--- src/rtl/cmp_lgez_serial.sv ---
// Digit-serial MSB-first magnitude comparator returning the {rx,ry} less/greater/equal-zero code.
// Latency 1..p_NDIG cycles after accept; result held in DONE until i_ready, no accept while busy.
module cmp_lgez_serial #(
  parameter int p_WIDTH = 16,
  parameter int p_DIGIT = 4,
  localparam int p_NDIG = p_WIDTH / p_DIGIT,
  localparam int p_CW   = $clog2(p_NDIG + 1)
) (
  input  logic               i_clk,
  input  logic               i_rst_n,
  input  logic               i_valid,
  output logic               o_ready,
  input  logic [p_WIDTH-1:0] i_x,
  input  logic [p_WIDTH-1:0] i_y,
  input  logic               i_signed,
  output logic               o_valid,
  input  logic               i_ready,
  output logic               o_rx,
  output logic               o_ry,
  output logic [p_CW-1:0]    o_cycles
);

  localparam int p_KW = (p_NDIG > 1) ? $clog2(p_NDIG) : 1;

  typedef enum logic [1:0] {IDLE, SCAN, DONE} state_t;

  state_t             state;
  logic [p_WIDTH-1:0] x_q;
  logic [p_WIDTH-1:0] y_q;
  logic               sgn_q;
  logic [p_KW-1:0]    k;
  logic               nz;
  logic [p_CW-1:0]    cnt;

  logic [p_DIGIT-1:0] x_dig;
  logic [p_DIGIT-1:0] y_dig;
  logic [p_DIGIT-1:0] x_cmp;
  logic [p_DIGIT-1:0] y_cmp;
  logic               first_dig;
  logic               last_dig;
  logic               nz_now;

  always_comb begin
    x_dig = '0;
    y_dig = '0;
    for (int i = 0; i < p_NDIG; i++) begin
      if (k == p_KW'(i)) begin
        x_dig = x_q[p_WIDTH-1-i*p_DIGIT -: p_DIGIT];
        y_dig = y_q[p_WIDTH-1-i*p_DIGIT -: p_DIGIT];
      end
    end
    first_dig = (k == '0);
    last_dig  = (k == p_KW'(p_NDIG - 1));
    // Flipping both sign bits maps two's complement onto offset binary, so an unsigned compare works.
    x_cmp = x_dig;
    y_cmp = y_dig;
    if (sgn_q && first_dig) begin
      x_cmp[p_DIGIT-1] = ~x_dig[p_DIGIT-1];
      y_cmp[p_DIGIT-1] = ~y_dig[p_DIGIT-1];
    end
    nz_now = nz | (|x_dig);
  end

  always_ff @(posedge i_clk) begin
    if (!i_rst_n) begin
      state <= IDLE;
      x_q   <= '0;
      y_q   <= '0;
      sgn_q <= 1'b0;
      k     <= '0;
      nz    <= 1'b0;
      cnt   <= '0;
      o_rx  <= 1'b0;
      o_ry  <= 1'b0;
    end else begin
      case (state)
        IDLE: begin
          if (i_valid) begin
            x_q   <= i_x;
            y_q   <= i_y;
            sgn_q <= i_signed;
            k     <= '0;
            nz    <= 1'b0;
            cnt   <= '0;
            state <= SCAN;
          end
        end
        SCAN: begin
          cnt <= cnt + p_CW'(1);
          nz  <= nz_now;
          if (x_cmp < y_cmp) begin
            o_rx  <= 1'b0;
            o_ry  <= 1'b1;
            state <= DONE;
          end else if (x_cmp > y_cmp) begin
            o_rx  <= 1'b1;
            o_ry  <= 1'b0;
            state <= DONE;
          end else if (last_dig) begin
            // Equal operands: only X's nonzero history separates 00 from 11.
            o_rx  <= nz_now;
            o_ry  <= nz_now;
            state <= DONE;
          end else begin
            k <= k + p_KW'(1);
          end
        end
        DONE: begin
          if (i_ready) state <= IDLE;
        end
        default: state <= IDLE;
      endcase
    end
  end

  assign o_ready  = (state == IDLE);
  assign o_valid  = (state == DONE);
  assign o_cycles = cnt;

endmodule
--- config.mk ---
export PLATFORM = ihp-sg13g2
export DESIGN_NAME = cmp_lgez_serial
export DESIGN_NICKNAME = d
export VERILOG_FILES = /design/src/rtl/cmp_lgez_serial.sv
export SDC_FILE = /design/constraint.sdc
export NUM_CORES = 1
export LEC_CHECK = 0
export ABC_AREA = 1
export BUFFER_PORTS_ARGS = -buffer_cell sg13g2_buf_4
export CORE_ASPECT_RATIO = 0.5
export CORE_MARGIN = 25
export CORE_UTILIZATION = 51
export DETAILED_ROUTE_END_ITERATION = 8
export PLACE_DENSITY = 0.81
export SETUP_SLACK_MARGIN = 0.15
export SYNTH_ARGS = -nofsm -noshare
export SYNTH_HDL_FRONTEND = slang
export SYNTH_SLANG_ARGS = --single-unit
--- constraint.sdc ---
create_clock -name i_clk -period 1.2 [get_ports i_clk]
set_input_delay 0.24 -clock i_clk [delete_from_list [all_inputs] [get_ports i_clk]]
set_output_delay 0.24 -clock i_clk [all_outputs]
set_load 0.01 [all_outputs]
==> impl_metrics.py, run 1 <==
metrics = {
    "floorplan": {
        "die_w_um": 183,
        "taps": 0,
        "rows": 17,
        "die-area_sq_um": 21300,
        "boundaryPins": 44,
        "die_h_um": 116,
        "start_util_pct": 52.9,
        "coreArea_sq_um": 8510,
    },
    "power": {
        "p_switching_w": 0.00111,
        "power_frac_seq_pct": 55.0,
        "clkPwrFrac_pct": 15.7,
        "sw_frac_of_total_pct": 26.7,
        "leakage_nw": 190,
        "p_int_w": 0.00303,
        "power.share.combinational_pct": 29.3,
        "power_density_nw_per_um2": 681,
        "total_power_w": 0.00413,
        "vdd_ir_drop_max_mv": 11.6,
    },
    "place": {
        "port-buffer-count": 43,
        "place_congestion": 0.501,
        "dp_slack_ps": -168,
        "dp_hpwl_um": 7550,
    },
    "timing": {
        "finalHoldViolations": 0,
        "post-route-period-util_pct": 118,
        "rsz0062_at_grt": "true",
        "worstMarginPinSlew_ps": 201,
        "maxSlewHeadroom_pct": 92.0,
        "drv_fanout": 0,
        "setup_ws_ps": -218,
        "fin_tns_setup_ps": -1210,
        "period_needed_ps": 1420,
        "maxSlewViolCount": 0,
        "holdWs_ps": 187,
        "max_freq_mhz": 705,
        "setup_viol": 7,
        "clock-skew-final_ps": 5.94,
    },
    "worst_setup_path": {
        "worstPathMaxFanout": 7,
        "rr_worst_depth": 13,
        "crit_path_end_kind": "register",
        "path_cells": "buf_2 -> nand2_2 -> nor2_1 -> nor2_1 -> nand2_2 -> nand2_2 -> nand2_2 -> nor2_2 -> nand3_1 -> buf_2 -> nand2_2 -> nand2_1 -> nor2b_1",
        "critPathArrivalTime_ps": 1550,
        "crit_slowest_cell": "dfrbpq_2",
        "cp_slowest_stage_delay_ps": 240,
        "r2r-end": "k[0]$_SDFFE_PN0P_",
        "worst-path-buf-inv": 2,
        "startpoint_type": "register",
        "cpLargestDelayFamily": "simple AND/OR/NAND/NOR gates",
        "worstPathRequired_ps": 1330,
        "path_depth": 13,
        "cp_common_cell": "nand2_2",
        "worstSetupPathType": "reg -> reg",
        "r2r-start": "k[0]$_SDFFE_PN0P_",
        "rrSetupSlack_ps": -220,
    },
    "grt": {
        "grtUsageTotal_pct": 6.26,
        "grt_pass1_wl_um": 15400,
        "grt_max_degree": 9,
        "overflow": 0,
        "grt_pass1_vias": 2528,
        "antenna_found_initial": 0,
    },
    "yosys": {
        "synth.ff_latch_count": 43,
        "synth_area_leaders": "dfrbpq_1 (47%), nand2_1 (9.8%), a21oi_1 (7.9%)",
        "syn_area_sq_um": 4510,
        "synth-seq-area-share_pct": 46.8,
        "postSynthAreaPerCell_sq_um": 13.3,
        "synthCells": 340,
        "yosysTopAreaCell": "dfrbpq_1",
        "ys_types": 20,
        "synth_top_cell_area_share_pct": 46.8,
        "ys_warn_count": 1,
    },
    "route": {
        "wl_metal2_um": 5080,
        "via_per_inst": 5.08,
        "route.detailed.drc": 0,
        "wl_per_cell_um": 19.8,
        "drtIter0Drc": 153,
        "ant_nets": 0,
        "wl_metal4_um": 330,
        "dr.pass1.iters": 4,
        "routed-via-count": 2464,
        "metal3_length_um": 4180,
        "routed_wl_um": 9590,
    },
    "layout": {
        "final_util_pct": 71.3,
        "antennaDiodeCount": 0,
        "nets": 517,
        "drive_above_1_share_pct": 25.6,
        "areaGrowthSynthToFinish_pct": 34.7,
    },
    "clock_network": {
        "path_clk_slew_ps": 50,
        "cts_num_sinks": 43,
        "cts-root-buf": "buf_4",
        "clk_latency_ps": 240,
        "cts_buffer_depth": 2,
        "numCtsBuffers": 9,
        "htreeDepth": 3,
        "cts_tree": "built",
    },
    "flow_run": {
        "maxCapViolCount": 0,
    },
    "status": {
        "outcome": "finished with violations",
        "violations": "setup timing",
    },
    "min_path": {
        "hold_depth": 3,
        "hold_class": "in -> reg",
        "hold_path.startpoint": "i_rst_n",
        "min_to": "x_q[13]$_SDFFE_PN0P_",
    },
}
==> registers in the layout, indices dropped and copies added, names as in the netlist, 2 cells and up <==
signal / cells
o_cycles: 3
y_q: 16
k: 2
state: 2
x_q: 16
==> worst reg2reg max path: cells and delay by family (launching register included) <==
| family | cells | stage delay, ps |
|---|---|---|
| and+or+nand+nor | 11 | 870 |
| buffers and inverters | 2 | 210 |
| DFF | 1 | 240 |
==> layout by cell type (no fill, tap or decap) <==
master,Yosys,layout
a21oi_1,39,37
a21oi_2,0,2
buf_1,12,47
buf_2,1,9
buf_4,1,55
buf_8,1,3
dfrbpq_1,43,41
dfrbpq_2,0,2
inv_1,52,55
inv_2,1,3
inv_8,1,1
nand2_1,61,47
nand2_2,14,28
nand2b_1,2,2
nand3_1,15,15
nor2_1,41,27
nor2_2,7,21
nor2b_1,5,5
nor3_1,3,3
o21ai_1,39,39
tiehi,1,43
==> Yosys cell counts, drive strengths merged <==
cell     n
tiehi    1
nor3     3
nor2b    5
nor2    48
nand2   75
inv     54
nand3   15
dfrbpq  43
buf     16
nand2b   2
a21oi   39
o21ai   39
==> worst max-delay path by stage <==
stage,start,endpoint,slack [ps]
3_3_place_gp,k[1]$_SDFFE_PN0P_,k[0]$_SDFFE_PN0P_,-90
4_1_cts,k[1]$_SDFFE_PN0P_,k[0]$_SDFFE_PN0P_,-110
5_1_grt,k[0]$_SDFFE_PN0P_,state[1]$_SDFFE_PN0P_,-280
3_5_place_dp,k[0]$_SDFFE_PN0P_,k[1]$_SDFFE_PN0P_,-170
2_1_floorplan,k[0]$_SDFFE_PN0P_,k[0]$_SDFFE_PN0P_,50
6_report,k[0]$_SDFFE_PN0P_,k[0]$_SDFFE_PN0P_,-220
==> kinds of logic after synthesis <==
kind of cell    Yosys count  synth area share, %
other cells               1                0.161
flops                    43                 46.8
simple gates            148                 26.5
buf+inv                  70                 10.8
compound gates           78                 15.7
==> power by group through the flow <==
| stage | Combinational (W) | Clock (W) | Sequential (W) |
|---|---|---|---|
| 2_1_floorplan | 0.000676 | 0 | 0.00227 |
| 3_3_place_gp | 0.000976 | 0 | 0.00229 |
| 3_5_place_dp | 0.00102 | 0 | 0.00230 |
| 4_1_cts | 0.00111 | 0.000675 | 0.00227 |
| 5_1_grt | 0.00135 | 0.000735 | 0.00229 |
| 6_report | 0.00121 | 0.000651 | 0.00227 |
==> final cells by class <==
class,instances,area (sq um)
sequential,43,2110
inverter,54,312
clock inverter,5,27.2
multi-input combinational,226,2020
tie,43,312
clock buffer,11,145
fill,428,2440
timing repair buffer,103,1150
==> through the flow <==
step                cell area, sq um  cells
floorplan                       4840    382
global placement                5660    457
detailed placement              5660    457
CTS                             5960    482
global route                    6070    485
finish                          6070    485
==> routing by layer <==
metal	vias up	part of all wire, %	track usage [%]
Metal3	54	44	9.88
Metal1	1334	-	-
Metal2	1076	53	15.5
Metal5	-	0	0
Metal4	0	3.4	0.355
==> what timing repair did <==
action                                 CTS  global route
endpoints found under the hold margin    0             0
gates resized for setup                  9            26
setup endpoints to repair               14            19
hold buffers                             0             0
setup buffers                            9             3
pin swaps                               12            19
Note: power is estimated with default switching activity, not from simulation.
==> run 2: changes to the inputs <==
--- a/config.mk
+++ b/config.mk
@@ -9,9 +9,9 @@
 export BUFFER_PORTS_ARGS = -buffer_cell sg13g2_buf_4
 export CORE_ASPECT_RATIO = 0.5
 export CORE_MARGIN = 25
-export CORE_UTILIZATION = 51
+export CORE_UTILIZATION = 55
 export DETAILED_ROUTE_END_ITERATION = 8
-export PLACE_DENSITY = 0.81
+export PLACE_DENSITY = 0.83
 export SETUP_SLACK_MARGIN = 0.15
 export SYNTH_ARGS = -nofsm -noshare
 export SYNTH_HDL_FRONTEND = slang
==> constraint.sdc (replaced) <==
create_clock -name i_clk -period 1.8 [get_ports i_clk]
set_input_delay 0.36 -clock i_clk [delete_from_list [all_inputs] [get_ports i_clk]]
set_output_delay 0.36 -clock i_clk [all_outputs]
set_load 0.01 [all_outputs]
==> impl_metrics.py, run 2 (synthesis gave the netlist of run 1 again) <==
metrics = {
    "worst_setup_path": {
        "cp_slowest_stage_delay_ps": 240,
        "worstPathMaxFanout": 7,
        "crit_slowest_cell": "dfrbpq_2",
        "crit_path_end_kind": "register",
        "rr_worst_depth": 13,
        "r2r-start": "k[0]$_SDFFE_PN0P_",
        "rrSetupSlack_ps": 300,
        "critPathArrivalTime_ps": 1600,
        "r2r-end": "k[0]$_SDFFE_PN0P_",
        "worstSetupPathType": "reg -> reg",
        "path_cells": "buf_2 -> buf_1 -> nand3_1 -> nand2_1 -> nor2_2 -> inv_1 -> nand2_1 -> nand2_1 -> nor2_2 -> nand3_1 -> nand3_1 -> nand2_1 -> nor2b_1",
        "cp_common_cell": "nand2_1",
        "cpLargestDelayFamily": "simple AND/OR/NAND/NOR gates",
        "worst-path-buf-inv": 3,
        "startpoint_type": "register",
        "worstPathRequired_ps": 1900,
    },
    "timing": {
        "post-route-period-util_pct": 83.1,
        "drv_fanout": 0,
        "setup_viol": 0,
        "maxSlewHeadroom_pct": 89.7,
        "worstMarginPinSlew_ps": 259,
        "setup_ws_ps": 304,
        "period_needed_ps": 1500,
        "fin_tns_setup_ps": 0,
        "finalHoldViolations": 0,
        "clock-skew-final_ps": 6.72,
        "maxSlewViolCount": 0,
        "max_freq_mhz": 669,
        "rsz0062_at_grt": "false",
    },
    "layout": {
        "areaGrowthSynthToFinish_pct": 24.8,
        "drive_above_1_share_pct": 18.3,
        "final_cell_mix": "nand2_1 (60), inv_1 (57), buf_4 (54)",
        "multiInputGateArea_sq_um": 1910,
        "regArea_sq_um": 2110,
        "final.fill_count": 361,
        "final_util_pct": 73.1,
        "antennaDiodeCount": 0,
        "layoutNonFillerInstCount": 448,
        "layout_commonest_cell": "nand2_1",
        "nets": 482,
    },
    "floorplan": {
        "boundaryPins": 44,
        "taps": 0,
        "die_h_um": 114,
        "coreArea_sq_um": 7690,
        "start_util_pct": 58.6,
        "rows": 16,
        "die-area_sq_um": 20300,
        "die_w_um": 178,
    },
    "clock_network": {
        "cts-root-buf": "buf_4",
        "clk_latency_ps": 240,
        "cts_buffer_depth": 2,
        "numCtsBuffers": 9,
        "cts_tree": "built",
        "path_clk_slew_ps": 40,
        "cts_num_sinks": 43,
        "ctsHoldBuffers": 0,
        "htreeDepth": 3,
    },
    "power": {
        "leakage_nw": 163,
        "total_power_w": 0.00257,
        "power_density_nw_per_um2": 457,
        "vdd_ir_drop_max_mv": 10.6,
    },
    "status": {
        "outcome": "complete, no violations",
    },
    "grt": {
        "antenna_found_initial": 0,
        "grt_pass1_wl_um": 14900,
        "grtUsageTotal_pct": 6.55,
        "grt_max_degree": 9,
        "overflow": 0,
        "grt_pass1_vias": 2479,
    },
    "route": {
        "metal3_length_um": 4240,
        "via_per_inst": 5.29,
        "drtIter0Drc": 208,
        "wl_metal2_um": 4460,
        "wl_metal4_um": 314,
        "wl_per_cell_um": 20.1,
        "dr.pass1.iters": 4,
        "ant_nets": 0,
        "route.detailed.drc": 0,
        "dr.max_layer_used": "Metal5",
        "routed_wl_um": 9020,
        "routed-via-count": 2370,
    },
    "flow_run": {
        "maxCapViolCount": 0,
    },
    "min_path": {
        "hold_depth": 2,
        "min_to": "y_q[7]$_SDFFE_PN0P_",
        "hold_class": "reg -> reg",
        "hold_path.startpoint": "y_q[7]$_SDFFE_PN0P_",
    },
    "place": {
        "dp.cells": 429,
        "place_congestion": 0.512,
        "port-buffer-count": 43,
        "dp_slack_ps": 222,
        "dp_hpwl_um": 7400,
    },
}
## run 2: cell types whose count changed in the layout (fill, tap and decap cells not counted), sizes merged
cell / previous run / this run
buf: 114 / 77
## run 2: repair_timing
| item | 4_1_cts | 5_1_grt |
|---|---|---|
| resized for setup | 0 | 5 |
| setup buffers | 0 | 5 |
| endpoints found under the setup margin | 0 | 6 |
## run 2: how the worst max path moves through the flow
| stage | endpoint | slack (ps) | startpoint | cells after the start |
|---|---|---|---|---|
| 2_1_floorplan | k[0]$_SDFFE_PN0P_ | 630 | k[0]$_SDFFE_PN0P_ | 13 |
| 3_3_place_gp | k[0]$_SDFFE_PN0P_ | 320 | k[0]$_SDFFE_PN0P_ | 13 |
| 3_5_place_dp | k[0]$_SDFFE_PN0P_ | 220 | k[0]$_SDFFE_PN0P_ | 13 |
| 4_1_cts | k[0]$_SDFFE_PN0P_ | 210 | k[0]$_SDFFE_PN0P_ | 13 |
| 5_1_grt | k[0]$_SDFFE_PN0P_ | 150 | k[0]$_SDFFE_PN0P_ | 13 |
| 6_report | k[0]$_SDFFE_PN0P_ | 300 | k[0]$_SDFFE_PN0P_ | 13 |
## run 2: power breakdown
| group | total, W | switching (W) | internal [W] |
|---|---|---|---|
| clock | 0.000413 | 0.000221 | 0.000192 |
| combinational | 0.000636 | 0.000390 | 0.000246 |
| sequential | 0.00152 | 0.0000597 | 0.00146 |
## run 2: through the flow
step	hold slack, ps	cell area, sq um
after CTS	293	5570
after detailed placement	280	5410
after global placement	276	5410
final	292	5620
after floorplan	265	4810
after global routing	296	5620
## run 2: final cells by class
cell class | instances | share of cell area [%]
sequential | 43 | 37.5
clock inverter | 5 | 0.484
timing repair buffer | 68 | 14.6
inverter | 54 | 5.49
clock buffer | 9 | 2.32
tie | 43 | 5.55
multi-input combinational | 226 | 34.0
## run 2: layer usage
metal / global-route usage (%) / up-vias
Metal5: 0 / -
Metal4: 0.0461 / 4
Metal3: 11.0 / 56
Metal2: 15.7 / 1045
Metal1: - / 1265
## run 2: worst min-delay path, stage by stage, from the launching register on
cell	delay, ps
dfrbpq_1	180
inv_1	30
a21oi_1	50
==> run 3: changes to the inputs <==
--- a/config.mk
+++ b/config.mk
@@ -9,9 +9,9 @@
 export BUFFER_PORTS_ARGS = -buffer_cell sg13g2_buf_4
 export CORE_ASPECT_RATIO = 0.5
 export CORE_MARGIN = 25
-export CORE_UTILIZATION = 55
+export CORE_UTILIZATION = 51
 export DETAILED_ROUTE_END_ITERATION = 8
-export PLACE_DENSITY = 0.83
+export PLACE_DENSITY = 0.81
 export SETUP_SLACK_MARGIN = 0.15
 export SYNTH_ARGS = -nofsm -noshare
 export SYNTH_HDL_FRONTEND = slang
==> constraint.sdc (replaced) <==
create_clock -name i_clk -period 1.3 [get_ports i_clk]
set_input_delay 0.26 -clock i_clk [delete_from_list [all_inputs] [get_ports i_clk]]
set_output_delay 0.26 -clock i_clk [all_outputs]
set_load 0.01 [all_outputs]
==> impl_metrics.py, run 3 (synthesis gave the netlist of run 1 again) <==
metrics = {
    "grt": {
        "grt_max_degree": 9,
        "overflow": 0,
        "grt_pass1_vias": 2444,
        "grtUsageTotal_pct": 5.86,
        "antenna_found_initial": 0,
        "grt_pass1_wl_um": 14400,
    },
    "floorplan": {
        "coreArea_sq_um": 8510,
        "rows": 17,
        "taps": 0,
        "die_w_um": 183,
        "start_util_pct": 52.9,
        "die_h_um": 116,
        "boundaryPins": 44,
        "die-area_sq_um": 21300,
    },
    "worst_setup_path": {
        "crit_path_end_kind": "register",
        "worstPathRequired_ps": 1430,
        "startpoint_type": "register",
        "worstPathMaxFanout": 5,
        "worstSetupPathType": "reg -> reg",
        "critPathArrivalTime_ps": 1500,
        "rrSetupSlack_ps": -70,
    },
    "timing": {
        "max_freq_mhz": 728,
        "maxSlewViolCount": 0,
        "clock-skew-final_ps": 9.23,
        "period_needed_ps": 1370,
        "maxSlewHeadroom_pct": 92.9,
        "setup_ws_ps": -72.8,
        "post-route-period-util_pct": 106,
        "setup_viol": 5,
        "finalHoldViolations": 0,
        "rsz0062_at_grt": "true",
        "worstMarginPinSlew_ps": 177,
        "drv_fanout": 0,
    },
    "power": {
        "leakage_nw": 198,
        "vdd_ir_drop_max_mv": 6.27,
        "power_density_nw_per_um2": 627,
    },
    "layout": {
        "nets": 505,
        "design_area_sq_um": 5970,
        "regArea_sq_um": 2110,
        "layout_commonest_cell": "inv_1",
        "final_cell_mix": "inv_1 (57), buf_4 (56), tiehi (43)",
        "drive_above_1_share_pct": 25.4,
        "areaGrowthSynthToFinish_pct": 32.5,
        "antennaDiodeCount": 0,
        "final.fill_count": 411,
        "final_util_pct": 70.1,
        "multiInputGateArea_sq_um": 2030,
    },
    "clock_network": {
        "ctsHoldBuffers": 0,
        "cts_tree": "built",
        "cts_buffer_depth": 2,
        "numCtsBuffers": 9,
        "clk_latency_ps": 230,
        "cts_num_sinks": 43,
        "htreeDepth": 3,
        "cts-root-buf": "buf_4",
        "path_clk_slew_ps": 50,
    },
    "status": {
        "outcome": "finished with violations",
        "violations": "setup timing",
    },
    "place": {
        "dp_hpwl_um": 7310,
        "dpl_cell_area_sq_um": 5500,
        "port-buffer-count": 43,
        "place_congestion": 0.544,
    },
    "route": {
        "metal3_length_um": 4180,
        "routed_wl_um": 9330,
        "wl_per_cell_um": 19.7,
        "routed-via-count": 2431,
        "dr.pass1.iters": 4,
        "via_per_inst": 5.14,
        "drtIter0Drc": 117,
        "wl_metal4_um": 307,
        "ant_nets": 0,
        "wl_metal2_um": 4800,
        "route.detailed.drc": 0,
    },
    "flow_run": {
        "maxCapViolCount": 0,
    },
    "min_path": {
        "hold_class": "in -> reg",
    },
}
-- run 3: cell count changes in the layout (fill, tap and decap cells not counted), sizes merged --
cell / before / now
buf: 77 / 102
-- run 3: stage by stage --
step | setup slack [ps] | hold WS, ps | total power [W] | cells | TNS, ps
floorplan | 147 | 265 | 0.00272 | 382 | 0
global placement | 5.55 | 278 | 0.00295 | 438 | 0
detailed placement | -67.4 | 282 | 0.00298 | 438 | -195
CTS | -79.0 | 215 | 0.00360 | 457 | -275
global route | -156 | 205 | 0.00396 | 473 | -839
finish | -72.8 | 223 | 0.00375 | 473 | -202
-- run 3: report_power, final --
| part | internal [W] | switching, W |
|---|---|---|
| registers | 0.00202 | 0.0000735 |
| logic | 0.000451 | 0.000609 |
| clock network | 0.000283 | 0.000309 |
-- run 3: worst paths after layout --
kind,startpoint,end,depth (start not counted)
worst max register to register,k[0]$_SDFFE_PN0P_,k[0]$_SDFFE_PN0P_,13
worst max-delay path,k[0]$_SDFFE_PN0P_,k[0]$_SDFFE_PN0P_,13
worst min-delay path,i_rst_n,x_q[5]$_SDFFE_PN0P_,3
worst min register to register,x_q[8]$_SDFFE_PN0P_,x_q[8]$_SDFFE_PN0P_,2
-- run 3: routing by layer --
metal	vias up	track usage, %	share of wire, %
Metal2	1049	14.1	52
Metal5	-	0	0.34
Metal3	69	9.79	45
Metal4	2	0.0627	3.3
Metal1	1311	-	-
-- run 3: area by class of cell --
| class | instances | area share [%] |
|---|---|---|
| sequential | 43 | 35.3 |
| multi-input combinational | 226 | 33.9 |
| timing repair buffer | 91 | 17.4 |
| tie | 43 | 5.23 |
| inverter | 54 | 5.17 |
| clock buffer | 11 | 2.43 |
| clock inverter | 5 | 0.456 |
-- run 3: timing repair --
item | 4_1_cts | 5_1_grt
setup endpoints to repair | 7 | 35
setup buffers | 3 | 16
endpoints found under the hold margin | 0 | 0
pin swaps | 11 | 16
gates resized for setup | 6 | 29
-- run 3: critical path, cell delays in order (launching register included) --
cell and delay (ps):
dfrbpq_2 220, buf_8 90, inv_8 30, nor2_2 130, nand2_1 90, nand2_2 60
nor2_1 50, nand2_2 40, nand2_2 50, nor2_2 100, nand3_1 170, nand2_2 90
nand2_2 60, nor2b_2 90
